--- src/rtl/command_sequencer.sv ---
// Round-robin arbiter and serializer for one 5-bit command register link.
// Each grant sends the frame 1,0,1,c1,c0. Delivery is confirmed from the register's ready decode.
module command_sequencer #(
    parameter int unsigned NUM_REQ    = 4,
    parameter int unsigned ACK_WINDOW = 2,
    parameter int unsigned MAX_RETRY  = 2,
    parameter int unsigned GAP_CYCLES = 5
) (
    input  logic                 clk,
    input  logic                 reset_n,
    input  logic [NUM_REQ-1:0]   req,
    input  logic [2*NUM_REQ-1:0] cmd,
    output logic [NUM_REQ-1:0]   ack,
    output logic [NUM_REQ-1:0]   nack,
    output logic                 busy,
    output logic                 data,
    output logic                 receive,
    input  logic                 empty,
    input  logic                 ready
);
    localparam int unsigned IdxW   = $clog2(NUM_REQ);
    localparam int unsigned MaxCnt = (GAP_CYCLES > ACK_WINDOW) ? GAP_CYCLES : ACK_WINDOW;
    localparam int unsigned CntW   = $clog2(MaxCnt + 1);

    typedef enum logic [2:0] {StIdle, StWaitEmpty, StSend, StCheck, StGap} state_e;

    state_e              state_q, state_d;
    logic [CntW-1:0]     cnt_q, cnt_d;
    logic [IdxW-1:0]     idx_q, idx_d, rr_q, rr_d;
    logic [1:0]          cmd_q, cmd_d;
    logic [2:0]          retry_q, retry_d;
    logic                retry_pend_q, retry_pend_d;
    logic [NUM_REQ-1:0]  ack_q, ack_d, nack_q, nack_d;
    logic                grant_vld;
    logic [IdxW-1:0]     grant_idx;
    logic [IdxW-1:0]     rr_next;
    logic [1:0]          cmd_sel;
    logic [4:0]          frame;

    // First active request at or after the round-robin pointer.
    always_comb begin
        logic [31:0] pos;
        grant_vld = 1'b0;
        grant_idx = '0;
        for (int unsigned k = 0; k < NUM_REQ; k++) begin
            pos = (32'(rr_q) + k) % NUM_REQ;
            if (!grant_vld && req[pos[IdxW-1:0]]) begin
                grant_vld = 1'b1;
                grant_idx = pos[IdxW-1:0];
            end
        end
    end

    assign cmd_sel = cmd[{grant_idx, 1'b0} +: 2];
    assign rr_next = (idx_q == IdxW'(NUM_REQ - 1)) ? '0 : idx_q + 1'b1;
    assign frame   = {3'b101, cmd_q};
    assign ack     = ack_q;
    assign nack    = nack_q;

    always_comb begin
        state_d      = state_q;
        cnt_d        = cnt_q;
        idx_d        = idx_q;
        rr_d         = rr_q;
        cmd_d        = cmd_q;
        retry_d      = retry_q;
        retry_pend_d = retry_pend_q;
        ack_d        = '0;
        nack_d       = '0;
        busy         = (state_q != StIdle);
        data         = 1'b0;
        receive      = 1'b0;
        case (state_q)
            StIdle: begin
                retry_d      = '0;
                retry_pend_d = 1'b0;
                if (grant_vld) begin
                    idx_d   = grant_idx;
                    cmd_d   = cmd_sel;
                    state_d = StWaitEmpty;
                end
            end
            StWaitEmpty: begin
                if (empty) begin
                    cnt_d   = '0;
                    state_d = StSend;
                end
            end
            StSend: begin
                receive = 1'b1;
                data    = frame[3'd4 - cnt_q[2:0]];
                if (cnt_q == CntW'(4)) begin
                    cnt_d   = '0;
                    state_d = StCheck;
                end else begin
                    cnt_d = cnt_q + 1'b1;
                end
            end
            StCheck: begin
                if (ready) begin
                    ack_d[idx_q] = 1'b1;
                    rr_d         = rr_next;
                    cnt_d        = '0;
                    state_d      = StGap;
                end else if (cnt_q == CntW'(ACK_WINDOW - 1)) begin
                    if (retry_q < 3'(MAX_RETRY)) begin
                        retry_d      = retry_q + 3'd1;
                        retry_pend_d = 1'b1;
                    end else begin
                        nack_d[idx_q] = 1'b1;
                        rr_d          = rr_next;
                    end
                    cnt_d   = '0;
                    state_d = StGap;
                end else begin
                    cnt_d = cnt_q + 1'b1;
                end
            end
            StGap: begin
                // Idle long enough that the register's sliding decode cannot alias a new frame.
                if (cnt_q == CntW'(GAP_CYCLES - 1)) begin
                    cnt_d        = '0;
                    retry_pend_d = 1'b0;
                    state_d      = retry_pend_q ? StWaitEmpty : StIdle;
                end else begin
                    cnt_d = cnt_q + 1'b1;
                end
            end
            default: state_d = StIdle;
        endcase
    end

    always_ff @(posedge clk or negedge reset_n) begin
        if (!reset_n) begin
            state_q      <= StIdle;
            cnt_q        <= '0;
            idx_q        <= '0;
            rr_q         <= '0;
            cmd_q        <= '0;
            retry_q      <= '0;
            retry_pend_q <= 1'b0;
            ack_q        <= '0;
            nack_q       <= '0;
        end else begin
            state_q      <= state_d;
            cnt_q        <= cnt_d;
            idx_q        <= idx_d;
            rr_q         <= rr_d;
            cmd_q        <= cmd_d;
            retry_q      <= retry_d;
            retry_pend_q <= retry_pend_d;
            ack_q        <= ack_d;
            nack_q       <= nack_d;
        end
    end
endmodule
--- config.mk ---
export PLATFORM = asap7
export DESIGN_NAME = command_sequencer
export DESIGN_NICKNAME = d
export VERILOG_FILES = /design/src/rtl/command_sequencer.sv
export SDC_FILE = /design/constraint.sdc
export NUM_CORES = 1
export LEC_CHECK = 0
export BUFFER_PORTS_ARGS = -buffer_cell BUFx3_ASAP7_75t_R
export CORE_MARGIN = 1.2
export CORE_UTILIZATION = 61
export CORNER = TC
export DETAILED_ROUTE_END_ITERATION = 8
export GPL_ROUTABILITY_DRIVEN = 0
export GPL_TIMING_DRIVEN = 1
export PLACE_DENSITY = 0.86
export SLEW_MARGIN = 20
export SYNTH_ARGS = -nofsm -noshare
export SYNTH_HDL_FRONTEND = slang
export SYNTH_SLANG_ARGS = --single-unit
export TNS_END_PERCENT = 100
--- constraint.sdc ---
# times in ps, capacitances in fF
create_clock -name clk -period 728 [get_ports clk]
set_clock_uncertainty 20 [all_clocks]
set_input_delay 145.6 -clock clk [delete_from_list [all_inputs] [get_ports clk]]
set_output_delay 145.6 -clock clk [all_outputs]
set_load 3 [all_outputs]
--- asap7_excerpts/config.mk ---
# Some lines of asap7/config.mk
# The design's config.mk overrides what is set with ?=.
export DONT_USE_CELLS          = *x1p*_ASAP7* *xp*_ASAP7*
export DONT_USE_CELLS          += SDF* ICG*
export IO_PLACER_H             ?= M4
export IO_PLACER_V             ?= M5
export PLACE_DENSITY ?= 0.60
export MIN_ROUTING_LAYER       ?= M2
export MIN_CLK_ROUTING_LAYER   ?= M4
export MAX_ROUTING_LAYER       ?= M7
--- asap7_excerpts/tech.lef ---
# Some lines of asap7/lef/asap7_tech_1x_201209.lef
LAYER M1
  TYPE ROUTING ;
  DIRECTION VERTICAL ;
  PITCH 0.036 ;
  WIDTH 0.018 ;
END M1
LAYER M2
  TYPE ROUTING ;
  DIRECTION HORIZONTAL ;
  WIDTH 0.018 ;
  PITCH 0.045 0.036 ;
END M2
LAYER M3
  TYPE ROUTING ;
  DIRECTION VERTICAL ;
  PITCH 0.036 ;
  WIDTH 0.018 ;
END M3
LAYER M4
  TYPE ROUTING ;
  DIRECTION HORIZONTAL ;
  PITCH 0.048 ;
  WIDTH 0.024 ;
END M4
LAYER M5
  TYPE ROUTING ;
  DIRECTION VERTICAL ;
  PITCH 0.048 ;
  WIDTH 0.024 ;
END M5
LAYER M6
  TYPE ROUTING ;
  DIRECTION HORIZONTAL ;
  PITCH 0.064 ;
  WIDTH 0.032 ;
END M6
LAYER M7
  TYPE ROUTING ;
  DIRECTION VERTICAL ;
  PITCH 0.064 ;
  WIDTH 0.032 ;
  TYPE ROUTING ;
  DIRECTION VERTICAL ;
END M7
# Some lines of asap7/lef/asap7sc7p5t_28_R_1x_220121a.lef
SITE asap7sc7p5t
  CLASS CORE ;
  SIZE 0.054 BY 0.270 ;
END asap7sc7p5t
--- asap7_excerpts/setRC.tcl ---
# Some lines of asap7/setRC.tcl
# kohm/um and fF/um, for estimates until the routed wires are extracted.
set_layer_rc -layer M2 -resistance 4.62311E-02 -capacitance 1.84542E-01
set_layer_rc -layer M3 -resistance 3.63251E-02 -capacitance 1.53955E-01
set_layer_rc -layer M4 -resistance 2.03083E-02 -capacitance 1.89434E-01
set_layer_rc -layer M5 -resistance 1.93005E-02 -capacitance 1.71593E-01
set_layer_rc -layer M6 -resistance 1.18619E-02 -capacitance 1.76146E-01
set_layer_rc -layer M7 -resistance 1.25311E-02 -capacitance 1.47030E-01
set_wire_rc -signal -resistance 3.23151E-02 -capacitance 1.73323E-01
set_wire_rc -clock -resistance 5.13971E-02 -capacitance 1.44549E-01
--- asap7_excerpts/cells.lib ---
/* An excerpt, not the whole library; the values are those that the flow read. It holds, for a
   selection of cell families, the type with the most instances after synthesis of run 1. Some cells
   of the worst setup path after layout of run 1 are included. Delay tables are given for some arcs
   of that path, cut to the rows and columns near its slews and loads. The other tables are samples,
   cut to their first index points. Units and nominal conditions, the same in each file, are given
   once. Everything else is left out. */
/* asap7/lib/NLDM/asap7sc7p5t_AO_RVT_TT_nldm_211120.lib.gz */
library (asap7sc7p5t_AO_RVT_TT_nldm_211120) {
  delay_model : table_lookup;
  capacitive_load_unit (1,ff);
  leakage_power_unit : "1pW";
  time_unit : "1ps";
  voltage_unit : "1V";
  nom_temperature : 25;
  nom_voltage : 0.7;
  operating_conditions (PVT_0P7V_25C) {
    process : 1;
    temperature : 25;
    voltage : 0.7;
  }
  cell (AO21x1_ASAP7_75t_R) {
    area : 0.08748;
    leakage_power () {
      value : 121.333;
    }
    pin (Y) {
      direction : output;
      function : "(A1 * A2) + (B)";
    }
    pin (A1) {
      direction : input;
      capacitance : 0.556025;
      rise_capacitance : 0.556025;
      fall_capacitance : 0.547479;
    }
    pin (A2) {
      direction : input;
      capacitance : 0.57002;
      rise_capacitance : 0.57002;
      fall_capacitance : 0.56961;
    }
    pin (B) {
      direction : input;
      capacitance : 0.570737;
      rise_capacitance : 0.56451;
      fall_capacitance : 0.570737;
    }
  }
}
/* asap7/lib/NLDM/asap7sc7p5t_INVBUF_RVT_TT_nldm_220122.lib.gz */
library (asap7sc7p5t_INVBUF_RVT_TT_nldm_211120) {
  lu_table_template (delay_template_7x7_x1) {
    variable_1 : input_net_transition;
    variable_2 : total_output_net_capacitance;
  }
  cell (BUFx3_ASAP7_75t_R) {
    area : 0.08748;
    pin (Y) {
      direction : output;
      function : "A";
      timing () {
        related_pin : "A";
        timing_sense : positive_unate;
        timing_type : combinational;
        cell_rise (delay_template_7x7_x1) {
          index_1 ("5, 10");
          index_2 ("2.88, 5.76");
          values ( \
            "17.743, 21.9643", \
            "19.5031, 23.7218" \
          );
        }
      }
    }
    pin (A) {
      direction : input;
      capacitance : 0.62959;
      rise_capacitance : 0.62959;
      fall_capacitance : 0.629566;
    }
  }
  cell (INVx1_ASAP7_75t_R) {
    area : 0.04374;
    leakage_power () {
      value : 51.1588;
    }
    pin (Y) {
      direction : output;
      function : "!A";
      timing () {
        related_pin : "A";
        timing_sense : negative_unate;
        timing_type : combinational;
        cell_rise (delay_template_7x7_x1) {
          index_1 ("40, 80, 160");
          index_2 ("1.44, 2.88, 5.76");
          values ( \
            "20.6986, 28.2361, 39.9619", \
            "28.1233, 38.7407, 54.3196", \
            "38.3047, 53.061, 74.7708" \
          );
        }
      }
    }
    pin (A) {
      direction : input;
      capacitance : 0.619928;
      rise_capacitance : 0.619928;
      fall_capacitance : 0.619647;
    }
  }
}
/* asap7/lib/NLDM/asap7sc7p5t_OA_RVT_TT_nldm_211120.lib.gz */
library (asap7sc7p5t_OA_RVT_TT_nldm_211120) {
  cell (OA211x2_ASAP7_75t_R) {
    area : 0.11664;
    leakage_power () {
      value : 158.446;
    }
    pin (Y) {
      direction : output;
      function : "(A1 * B * C) + (A2 * B * C)";
    }
    pin (A1) {
      direction : input;
      capacitance : 0.488092;
      rise_capacitance : 0.483123;
      fall_capacitance : 0.488092;
    }
    pin (A2) {
      direction : input;
      capacitance : 0.516908;
      rise_capacitance : 0.516651;
      fall_capacitance : 0.516908;
    }
    pin (B) {
      direction : input;
      capacitance : 0.393812;
      rise_capacitance : 0.393812;
      fall_capacitance : 0.387549;
    }
    pin (C) {
      direction : input;
      capacitance : 0.404454;
      rise_capacitance : 0.404454;
      fall_capacitance : 0.395856;
    }
  }
}
/* asap7/lib/NLDM/asap7sc7p5t_SEQ_RVT_TT_nldm_220123.lib */
library (asap7sc7p5t_SEQ_RVT_TT_nldm_220123) {
  lu_table_template (delay_template_7x7) {
    variable_1 : input_net_transition;
    variable_2 : total_output_net_capacitance;
  }
  power_lut_template (passive_power_template_7x1) {
    variable_1 : input_transition_time;
  }
  cell (DFFASRHQNx1_ASAP7_75t_R) {
    area : 0.37908;
    leakage_power () {
      value : 288.555;
    }
    pin (QN) {
      direction : output;
      function : "IQN";
      timing () {
        related_pin : "CLK";
        timing_sense : non_unate;
        timing_type : rising_edge;
        cell_fall (delay_template_7x7) {
          index_1 ("40, 80");
          index_2 ("5.76, 11.52");
          values ( \
            "91.4094, 113.046", \
            "99.6339, 121.274" \
          );
        }
      }
    }
    pin (CLK) {
      direction : input;
      capacitance : 0.462899;
      rise_capacitance : 0.462899;
      fall_capacitance : 0.461096;
      internal_power () {
        when : "(!D * !RESETN * !SETN * !QN)";
        rise_power (passive_power_template_7x1) {
          index_1 ("5, 10");
          values ( \
            "0.267014, 0.264108" \
          );
        }
      }
    }
    pin (D) {
      direction : input;
      capacitance : 0.561679;
      rise_capacitance : 0.561679;
      fall_capacitance : 0.558755;
    }
    pin (RESETN) {
      direction : input;
      capacitance : 0.73979;
      rise_capacitance : 0.73979;
      fall_capacitance : 0.737324;
    }
    pin (SETN) {
      direction : input;
      capacitance : 1.07945;
      rise_capacitance : 1.07724;
      fall_capacitance : 1.07945;
    }
    ff (IQN,IQNN) {
      clear : "!SETN";
      clocked_on : "CLK";
      next_state : "!D";
      preset : "!RESETN";
    }
  }
}
/* asap7/lib/NLDM/asap7sc7p5t_SIMPLE_RVT_TT_nldm_211120.lib.gz */
library (asap7sc7p5t_SIMPLE_RVT_TT_nldm_211120) {
  lu_table_template (delay_template_7x7_x1) {
    variable_1 : input_net_transition;
    variable_2 : total_output_net_capacitance;
  }
  cell (AND2x2_ASAP7_75t_R) {
    area : 0.08748;
    pin (Y) {
      direction : output;
      function : "(A * B)";
      timing () {
        related_pin : "A";
        timing_sense : positive_unate;
        timing_type : combinational;
        cell_rise (delay_template_7x7_x1) {
          index_1 ("10, 20");
          index_2 ("1.44, 2.88, 5.76");
          values ( \
            "20.8447, 24.452, 30.7625", \
            "23.1758, 26.7769, 33.0713" \
          );
        }
      }
    }
    pin (A) {
      direction : input;
      capacitance : 0.483326;
      rise_capacitance : 0.483326;
      fall_capacitance : 0.470103;
    }
    pin (B) {
      direction : input;
      capacitance : 0.526322;
      rise_capacitance : 0.526025;
      fall_capacitance : 0.526322;
    }
  }
  cell (AND3x1_ASAP7_75t_R) {
    area : 0.08748;
    pin (Y) {
      direction : output;
      function : "(A * B * C)";
      timing () {
        related_pin : "C";
        timing_sense : positive_unate;
        timing_type : combinational;
        cell_rise (delay_template_7x7_x1) {
          index_1 ("20, 40, 80");
          index_2 ("0.72, 1.44, 2.88");
          values ( \
            "26.0358, 29.7683, 36.2138", \
            "28.9377, 32.7618, 39.3041", \
            "33.3822, 37.2865, 43.9505" \
          );
        }
      }
    }
    pin (A) {
      direction : input;
      capacitance : 0.589755;
      rise_capacitance : 0.589102;
      fall_capacitance : 0.589755;
    }
    pin (B) {
      direction : input;
      capacitance : 0.553015;
      rise_capacitance : 0.553015;
      fall_capacitance : 0.541101;
    }
    pin (C) {
      direction : input;
      capacitance : 0.55229;
      rise_capacitance : 0.55229;
      fall_capacitance : 0.539277;
    }
  }
  cell (NAND2x1_ASAP7_75t_R) {
    area : 0.08748;
    leakage_power () {
      value : 91.2355;
    }
    pin (Y) {
      direction : output;
      function : "(!A) + (!B)";
    }
    pin (A) {
      direction : input;
      capacitance : 0.990183;
      rise_capacitance : 0.990183;
      fall_capacitance : 0.953971;
    }
    pin (B) {
      direction : input;
      capacitance : 0.990331;
      rise_capacitance : 0.988843;
      fall_capacitance : 0.990331;
    }
  }
}
=== Word-level counts from Yosys, hierarchy flattened ===
Cells that the tools add are included.

* Add/sub/neg operators: 7
* Order comparisons: 8
* Equality and inequality tests: 16
* Shift operators: 1
* Muxes and demuxes: 54
* Reduce and logical (&&, ||, !) cells: 20

{| class="wikitable"
|+ Operator list
! kind !! number
|-
| two-way mux 3 bit || 13
|-
| two-way mux 4 bit || 6
|-
| two-way mux 1 bit || 17
|-
| two-way mux 2 bit || 8
|-
| != test 2 bit, second input constant || 8
|-
| less-than comparator 2 x 3 -> 1 bit, second input constant || 5
|-
| one-hot mux 3 bit (5 select lines) || 1
|-
| AND reduction 5 bit || 2
|-
| one-hot mux 3 bit (3 select lines) || 1
|-
| nonzero test 3 bit || 3
|-
| binary-select mux 1 bit (select 2 bit) || 4
|-
| indexed part select 8 x 4 -> 2 bit || 1
|-
| adder 3 x 1 -> 3 bit, second input constant || 2
|-
| equality test 3 x 1 -> 1 bit, second input constant || 2
|-
| equality test 3 x 2 -> 1 bit, second input constant || 2
|-
| equality test 3 bit, second input constant || 2
|-
| one-hot mux 3 bit (2 select lines) || 1
|-
| adder 2 x 1 -> 2 bit, second input constant || 2
|-
| adder 2 bit, second input constant || 2
|-
| logical AND 1 bit || 4
|-
| less-than comparator 3 x 4 -> 1 bit, second input constant || 1
|-
| AND reduction 2 bit || 2
|-
| AND reduction 4 bit || 1
|-
| nonzero test 2 bit || 2
|-
| 12 further kinds || 14
|}

* Register bits after elaboration: 24
* Bits of input ports: 16
* Output and inout bits: 11
* Logic and storage cells: 115

=== Longest topological paths before layout ===
Gate-level depths: netlist of run 1.

* Word-level depth: 14
* Mapped depth: 6
* Depth with buffers taken out: 5

=== Least setup slack after synthesis of run 1 ===
No wires, ideal clock.

* Path type: register to output
* Start: reg state_q[1]
* End: out data
* Data arrival time: 173.2 ps
* Data required time: 562.4 ps
* Slack: 389.2 ps
* Stages on the path, launching flop included: 5
* Path buffers: 1
* Cells stage by stage: DFFASRHQNx1 -> BUFx3 -> INVx1 -> AND3x1 -> AND2x2

* Cells in the longest elaborated chain, start to end: 2

{| class="wikitable"
|+ RTL lines
! item !! line !! source
|-
| from (decl) || 27 || <nowiki>state_e state_q, state_d;</nowiki>
|-
| from (signal assigned) || 135 || <nowiki>state_q <= StIdle;</nowiki>
|-
| from (signal assigned) || 145 || <nowiki>state_q <= state_d;</nowiki>
|-
| equality test 3 x 2 -> 1 bit || 73 || <nowiki>case (state_q)</nowiki>
|-
| two-way mux 1 bit || 73 ||
|-
| to (decl) || 16 || <nowiki>output logic data,</nowiki>
|}

No other way between the ends.

=== Worst setup path after layout of run 1 ===
Ends and elaborated chain as after synthesis.

=== Cells and area after synthesis of run 1, for the excerpt's cell types ===
{| class="wikitable"
|+ Cells by type
! library cell !! number !! total area (um2)
|-
| INVx1 || 26 || 1.137
|-
| DFFASRHQNx1 || 24 || 9.098
|-
| OA211x2 || 15 || 1.750
|-
| AO21x1 || 13 || 1.137
|-
| NAND2x1 || 11 || 0.962
|-
| AND3x1 || 10 || 0.875
|-
| AND2x2 || 7 || 0.612
|-
| BUFx3 || 2 || 0.175
|-
| other types (20) || 56 || 5.992
|-
| all cells || 164 || 21.739
|}

=== Slew, load and delay along the final worst setup path of run 1 ===
Loads are pin plus wire capacitance. Wire resistance can move a delay away from a plain table lookup.

* Path type: register to output
* Launch clock arrival: 49.0 ps

{| class="wikitable"
|+ Arc by arc
! library cell !! timing arc !! transitions !! wire delay to the input (ps) !! input transition (ps) !! output load (fF) !! cell delay (ps)
|-
| DFFASRHQNx1 || CLK->QN || rise->fall || 0.0 || 40.3 || 6.88 || 95.3
|-
| INVx1 || A->Y || fall->rise || 1.0 || 66.1 || 4.20 || 41.5
|-
| AND3x1 || C->Y || rise->rise || 0.2 || 52.6 || 1.35 || 33.6
|-
| AND2x2 || A->Y || rise->rise || 0.1 || 19.8 || 0.74 || 21.4
|-
| BUFx3 || A->Y || rise->rise || 0.1 || 8.8 || 3.14 || 19.3
|}

* Data arrival time: 261.8 ps
* Data required time: 562.4 ps
* Slack: 300.6 ps

==> qor.yml, run 1 <==
outcome:
  status: "complete, no violations"
pwr:
  vdd_drop_max_mv: 4.49
  leakage_nw: 17.3
  power_density_nw_per_um2: 7480
global_route:
  grt_usage_pct: 6.95
  grt_pass1_vias: 1478
  m2_usage_pct: 15.8
  grt_pass1_wl_um: 640
  grt.busiest_layer: "M2"
  grt.overflow.total: 0
  grtUsagem4_pct: 2.40
  grt_max_degree: 25
  grtUsagem3_pct: 13.9
place:
  place_area_um2: 25.7
  pre_cts_ws_ps: 364
  place_hpwl_um: 301
  port_buffers: 26
cts:
  clk_latency_ps: 49
  htreeDepth: 1
  clock_sink_count: 24
  cts_tree: "built"
  cts_setup_buffers: 0
  cts_inserted_buffers: 3
  cts.clk_slew.worst_paths_ps: 40
  max-clock-path-buffers: 2
  cts_root_buf: "BUFx2"
  holdBufCountCts: 0
  cts_resized: 0
sta:
  holdWs_ps: 35.5
  slew_headroom_pct: 67.7
  tightest_slew_ps: 104
  timing.fmax_mhz: 2340
  period_minus_slack_ps: 427
  fin_ws_ps: 301
  tns_ps: 0
  hold_viol: 0
  rsz0062_at_grt: "no"
  drv_slew: 0
  setup_viol: 0
  period_share_pct: 58.7
logic_synthesis:
  yosys.area.top_type: "DFFASRHQNx1"
  ys_warn_count: 1
  netlist_top_cells_area: "DFFASRHQNx1, OA211x2, AO21x1, INVx1, NAND2x1"
  synth_top_area_share_pct: 41.9
  mappedNetlistArea_um2: 21.7
  avgSynthCellArea_um2: 0.133
  synthDistinctLibCells: 28
  ys_seq_area_share_pct: 41.9
  ys_seq_elements: 24
  synth_cells: 164
  synthArstFlopShare_pct: 100
  synthFlopType: "DFFASRHQNx1"
setup_path:
  critPathLaunchType: "register"
  arrival_ps: 262
  r2r_start: "state_q[2]$_DFFE_PN0P_"
  rrSetupSlack_ps: 389
  critPathKind: "reg2out"
  cp-end-kind: "output port"
  cp_slowest_cell: "DFFASRHQNx1"
  cp_max_fo: 10
  worstPathCellList: "INVx1, AND3x1, AND2x2, BUFx3"
  cpPeakStageDelay_ps: 95
  rr_worst_depth: 5
  worstPathRequired_ps: 562
  reg2reg_to: "state_q[0]$_DFFE_PN0P_"
worst_hold_path:
  hold_class: "reg2reg"
  whs_path_depth: 1
  worstHoldEndpoint: "retry_q[1]$_DFFE_PN0P_"
  hold_start: "retry_q[1]$_DFFE_PN0P_"
cells_and_area:
  finalInstanceArea_um2: 26.0
  area_delta_synth_final_pct: 19.6
  antenna_cells: 0
  drive_gt1_share_pct: 30.5
  final_nets: 227
  final_util_pct: 77.9
floorplanning:
  die_w_um: 8.37
  core_area_um2: 33.4
  initial_core_util_pct: 65.1
  rows: 21
  dieArea_um2: 70.0
  io_pins: 27
  dieHeight_um: 8.37
detailed_routing:
  ant_nets: 0
  m3_length_um: 186
  first_pass_iters: 4
  wl_m4_um: 43
  viasPerCell: 6.33
  vias: 1594
  drc_errors: 0
  wl_um: 374
  routedWlPerCell_um: 1.48
  drtIter0Drc: 58
  wirelength_m2_um: 131
run:
  maxCapViolations: 0
-- worst max-delay path, delay by kind of cell (launching register included) --
family	cells	cell delay [ps]
flops	1	95
simple gates	2	55
buf+inv	2	61
-- report_power, final --
part | internal, mW | leakage, nW | total [mW] | switching, mW
Combinational | 0.0577 | 13.2 | 0.112 | 0.0545
Clock | 0.00487 | 0.281 | 0.0165 | 0.0117
Sequential | 0.0469 | 3.81 | 0.0658 | 0.0189
Total | 0.109 | 17.3 | 0.194 | 0.0851
-- layout make-up --
cell class              instances  area (um^2)
clock buffers                   3        0.219
clock inverters                 1       0.0729
fillers                       169         7.38
inverters                      26         1.14
multi-input cells             106         10.9
flip-flops and latches         24         9.10
well taps                      42         1.22
tie cells                      24         1.05
repair buffers                 26         2.27
-- cell usage in the layout, fill, tap and decap left out --
cell and n:
AND2x2 7, AND3x1 10, AND3x2 1, AND4x1 4, AO21x1 13, AO221x1 1
AO22x1 1, AO32x1 2, AOI21x1 2, AOI221x1 1, AOI22x1 3, BUFx2 3
BUFx3 26, DFFASRHQNx1 24, INVx1 26, INVx3 1, NAND2x1 11, NOR2x1 8
OA211x2 15, OA21x2 4, OAI21x1 6, OAI22x1 1, OR2x2 3, OR2x4 1
OR3x1 3, OR4x1 6, TIEHIx1 24, XNOR2x2 2, XOR2x2 1
-- through the flow --
step                total power, mW  std cells
floorplan                     0.165        187
global placement              0.176        248
detailed placement            0.178        248
CTS                           0.194        252
global route                  0.203        252
finish                        0.194        252
-- cell families (layout without fill, tap and decap cells) --
logic type / after synthesis / in the layout / synth area share [%]
other: 1 / 24 / 0.201
buffers and inverters: 33 / 56 / 7.71
AND/OR/NAND/NOR: 54 / 54 / 22.6
flip-flops: 24 / 24 / 41.9
XOR/XNOR: 3 / 3 / 2.21
AO/OA/AOI/OAI: 49 / 49 / 25.4
-- cells in the mapped netlist, types with 3 or more instances --
library cell / count
BUFx2: 5
NAND2x1: 11
OR4x1: 6
AND2x2: 7
AND4x1: 4
AO21x1: 13
OA211x2: 15
DFFASRHQNx1: 24
AOI22x1: 3
OA21x2: 4
AND3x1: 10
OAI21x1: 6
OR3x1: 3
NOR2x1: 8
INVx1: 26
OR2x2: 3
-- registers in the layout, indices dropped and copies added, names as in the netlist --
register	count
rr_q	2
ack	4
idx_q	2
cmd_q	2
retry_pend_q	1
retry_q	3
state_q	3
cnt_q	3
nack	4
-- per-layer routing --
| layer | share of wire (%) | vias up |
|---|---|---|
| M1 | - | 636 |
| M2 | 35 | 840 |
| M3 | 50 | 104 |
| M4 | 11 | 14 |
| M5 | 3.2 | 0 |
| M6 | 0 | 0 |
| M7 | 0 | - |
-- worst max-delay path by stage --
stage               slack (ps)  depth (start not counted)                   start  endpoint
floorplan                  389                          4  state_q[1]$_DFFE_PN0P_      data
global placement           368                          3  state_q[2]$_DFFE_PN0P_      busy
detailed placement         364                          4  state_q[1]$_DFFE_PN0P_      data
CTS                        302                          4  state_q[1]$_DFFE_PN0P_      data
global route               288                          4  state_q[1]$_DFFE_PN0P_      data
finish                     301                          4  state_q[1]$_DFFE_PN0P_      data
Power figures use the tool's default switching activity.
==> inputs of run 2 (changes only) <==
--- a/config.mk
+++ b/config.mk
@@ -7,12 +7,12 @@
 export LEC_CHECK = 0
 export BUFFER_PORTS_ARGS = -buffer_cell BUFx3_ASAP7_75t_R
 export CORE_MARGIN = 1.2
-export CORE_UTILIZATION = 61
+export CORE_UTILIZATION = 51
 export CORNER = TC
 export DETAILED_ROUTE_END_ITERATION = 8
 export GPL_ROUTABILITY_DRIVEN = 0
 export GPL_TIMING_DRIVEN = 1
-export PLACE_DENSITY = 0.86
+export PLACE_DENSITY = 0.77
 export SLEW_MARGIN = 20
 export SYNTH_ARGS = -nofsm -noshare
 export SYNTH_HDL_FRONTEND = slang
==> constraint.sdc (replaced) <==
# times in ps, capacitances in fF
create_clock -name clk -period 345 [get_ports clk]
set_clock_uncertainty 20 [all_clocks]
set_input_delay 69 -clock clk [delete_from_list [all_inputs] [get_ports clk]]
set_output_delay 69 -clock clk [all_outputs]
set_load 3 [all_outputs]
==> run 2 against run 1 <==
Via count up 5.6%. Wire length increased by 8.8%. Final cell count is 4.0% higher. Non-clock buffer count is 6 higher. Count of clock-buffer cells in the layout is 1 higher. Worst hold slack lost 24 ps. Power rose by 120%. Combinational power up 130%. Setup slack worse by 290 ps. Final area grew 2.9%.
==> qor.yml, run 2 (synthesis gave the netlist of run 1 again) <==
floorplanning:
  dieHeight_um: 8.93
  core_area_um2: 40.2
  die_w_um: 8.93
  rows: 23
  initial_core_util_pct: 54.0
  dieArea_um2: 79.7
  io_pins: 27
outcome:
  status: "complete, no violations"
global_route:
  grt.overflow.total: 0
  grt_pass1_wl_um: 664
  grt_usage_pct: 6.36
  grt_max_degree: 25
  grt_pass1_vias: 1515
detailed_routing:
  m3_length_um: 202
  viasPerCell: 6.42
  wirelength_m2_um: 149
  wl_m4_um: 47
  drc_errors: 0
  highest_layer: "M5"
  drtIter0Drc: 42
  wl_um: 407
  first_pass_iters: 3
  ant_nets: 0
  vias: 1683
  routedWlPerCell_um: 1.55
worst_hold_path:
  hold_class: "in2reg"
  whs_path_depth: 2
  hold_start: "ready"
  worstHoldEndpoint: "ack[3]$_DFF_PN0_"
setup_path:
  critPathKind: "reg2out"
  rrSetupSlack_ps: 57
  rr_worst_depth: 5
  cp-end-kind: "output port"
  critPathLaunchType: "register"
  worstPathCellList: "INVx2, OAI21x1, AO32x1, AND2x2, BUFx3"
  cp_top_family: "flip-flops"
  arrival_ps: 246
  worstPathRequired_ps: 256
  reg2reg_to: "state_q[0]$_DFFE_PN0P_"
  cp_slowest_cell: "DFFASRHQNx1"
  cp.buffers_inverters: 2
  cpPeakStageDelay_ps: 85
  cp_max_fo: 5
  r2r_start: "state_q[1]$_DFFE_PN0P_"
cells_and_area:
  final_nets: 233
  antenna_cells: 0
  drive_gt1_share_pct: 32.9
  final_cell_mix: "BUFx3, INVx1, DFFASRHQNx1, TIEHIx1, OA211x2"
  final_util_pct: 66.4
  layout_commonest_cell: "BUFx3"
  area_delta_synth_final_pct: 23.0
  final_cells: 262
place:
  placed_cells: 253
  place_hpwl_um: 325
  port_buffers: 26
cts:
  cts_tree: "built"
  clock_sink_count: 24
  cts.clk_slew.worst_paths_ps: 39
  cts_inserted_buffers: 3
  htreeDepth: 1
  cts_root_buf: "BUFx2"
  max-clock-path-buffers: 2
  clk_latency_ps: 48
pwr:
  vdd_drop_max_mv: 4.47
  power_density_nw_per_um2: 16200
  leakage_nw: 18.1
sta:
  period_share_pct: 97.1
  drv_slew: 0
  timing.fmax_mhz: 2990
  holdWs_ps: 12.0
  setup_viol: 0
  tns_ps: 0
  slew_headroom_pct: 76.8
  rsz0062_at_grt: "no"
  tightest_slew_ps: 74.2
  period_minus_slack_ps: 335
  hold_viol: 0
run:
  maxCapViolations: 0
[run 2: changes by cell type in the layout (fill, tap and decap cells not counted)]
cell | previous run | this run
BUFx3 | 26 | 31
INVx3 | 1 | 0
BUFx8 | 0 | 1
BUFx2 | 3 | 4
INVx2 | 0 | 1
INVx1 | 26 | 25
[run 2: per-layer routing]
| metal | global-route usage (%) | vias to the layer above |
|---|---|---|
| M7 | 0 | - |
| M1 | - | 648 |
| M4 | 2.03 | 12 |
| M5 | 1.68 | 0 |
| M3 | 13.0 | 105 |
| M6 | 0 | 0 |
| M2 | 14.2 | 918 |
[run 2: per-stage QoR]
| stage | instance area [um^2] | worst slack, ps | power (mW) |
|---|---|---|---|
| finish | 26.7 | 10.1 | 0.432 |
| global route | 26.7 | 2.11 | 0.448 |
| CTS | 26.5 | 0.168 | 0.422 |
| detailed placement | 25.9 | 59.6 | 0.379 |
| global placement | 25.9 | 62.6 | 0.374 |
| floorplan | 22.7 | 82.8 | 0.349 |
[run 2: where the power goes]
part	switching (mW)	internal, mW	total (mW)
logic	0.128	0.131	0.258
registers	0.0323	0.0988	0.131
clock network	0.0237	0.0187	0.0425
total	0.184	0.248	0.432
[run 2: cell type report]
cell class / instances / area, um^2
Fill cell: 237 / 13.5
Inverter: 26 / 1.15
Timing Repair Buffer: 32 / 2.78
Sequential cell: 24 / 9.10
Multi-Input combinational cell: 106 / 10.9
Tap cell: 46 / 1.34
Tie cell: 24 / 1.05
Clock buffer: 4 / 0.394
[run 2: worst reg2reg max path, stage delays in order, from the launching register on]
cell and delay [ps]:
DFFASRHQNx1 79, BUFx3 33, OR4x1 62, OAI21x1 32
AO21x1 23, OA211x2 28
[run 2: what timing repair did]
| action | in CTS | in global routing |
|---|---|---|
| endpoints found under the hold margin | 24 | 0 |
| setup buffers | 1 | 3 |
| gates resized for setup | 0 | 1 |
| endpoints found under the setup margin | 1 | 2 |
| hold buffers | 1 | 0 |
[run 2: how the worst max path moves through the flow]
stage	cells after the start	slack [ps]	from	endpoint
after global placement	4	63	state_q[1]$_DFFE_PN0P_	data
after CTS	5	0.2	cnt_q[0]$_DFFE_PN0P_	data
after floorplan	4	83	state_q[1]$_DFFE_PN0P_	data
final	5	10	cnt_q[0]$_DFFE_PN0P_	data
after detailed placement	4	60	state_q[1]$_DFFE_PN0P_	data
after global routing	4	2	state_q[2]$_DFFE_PN0P_	busy
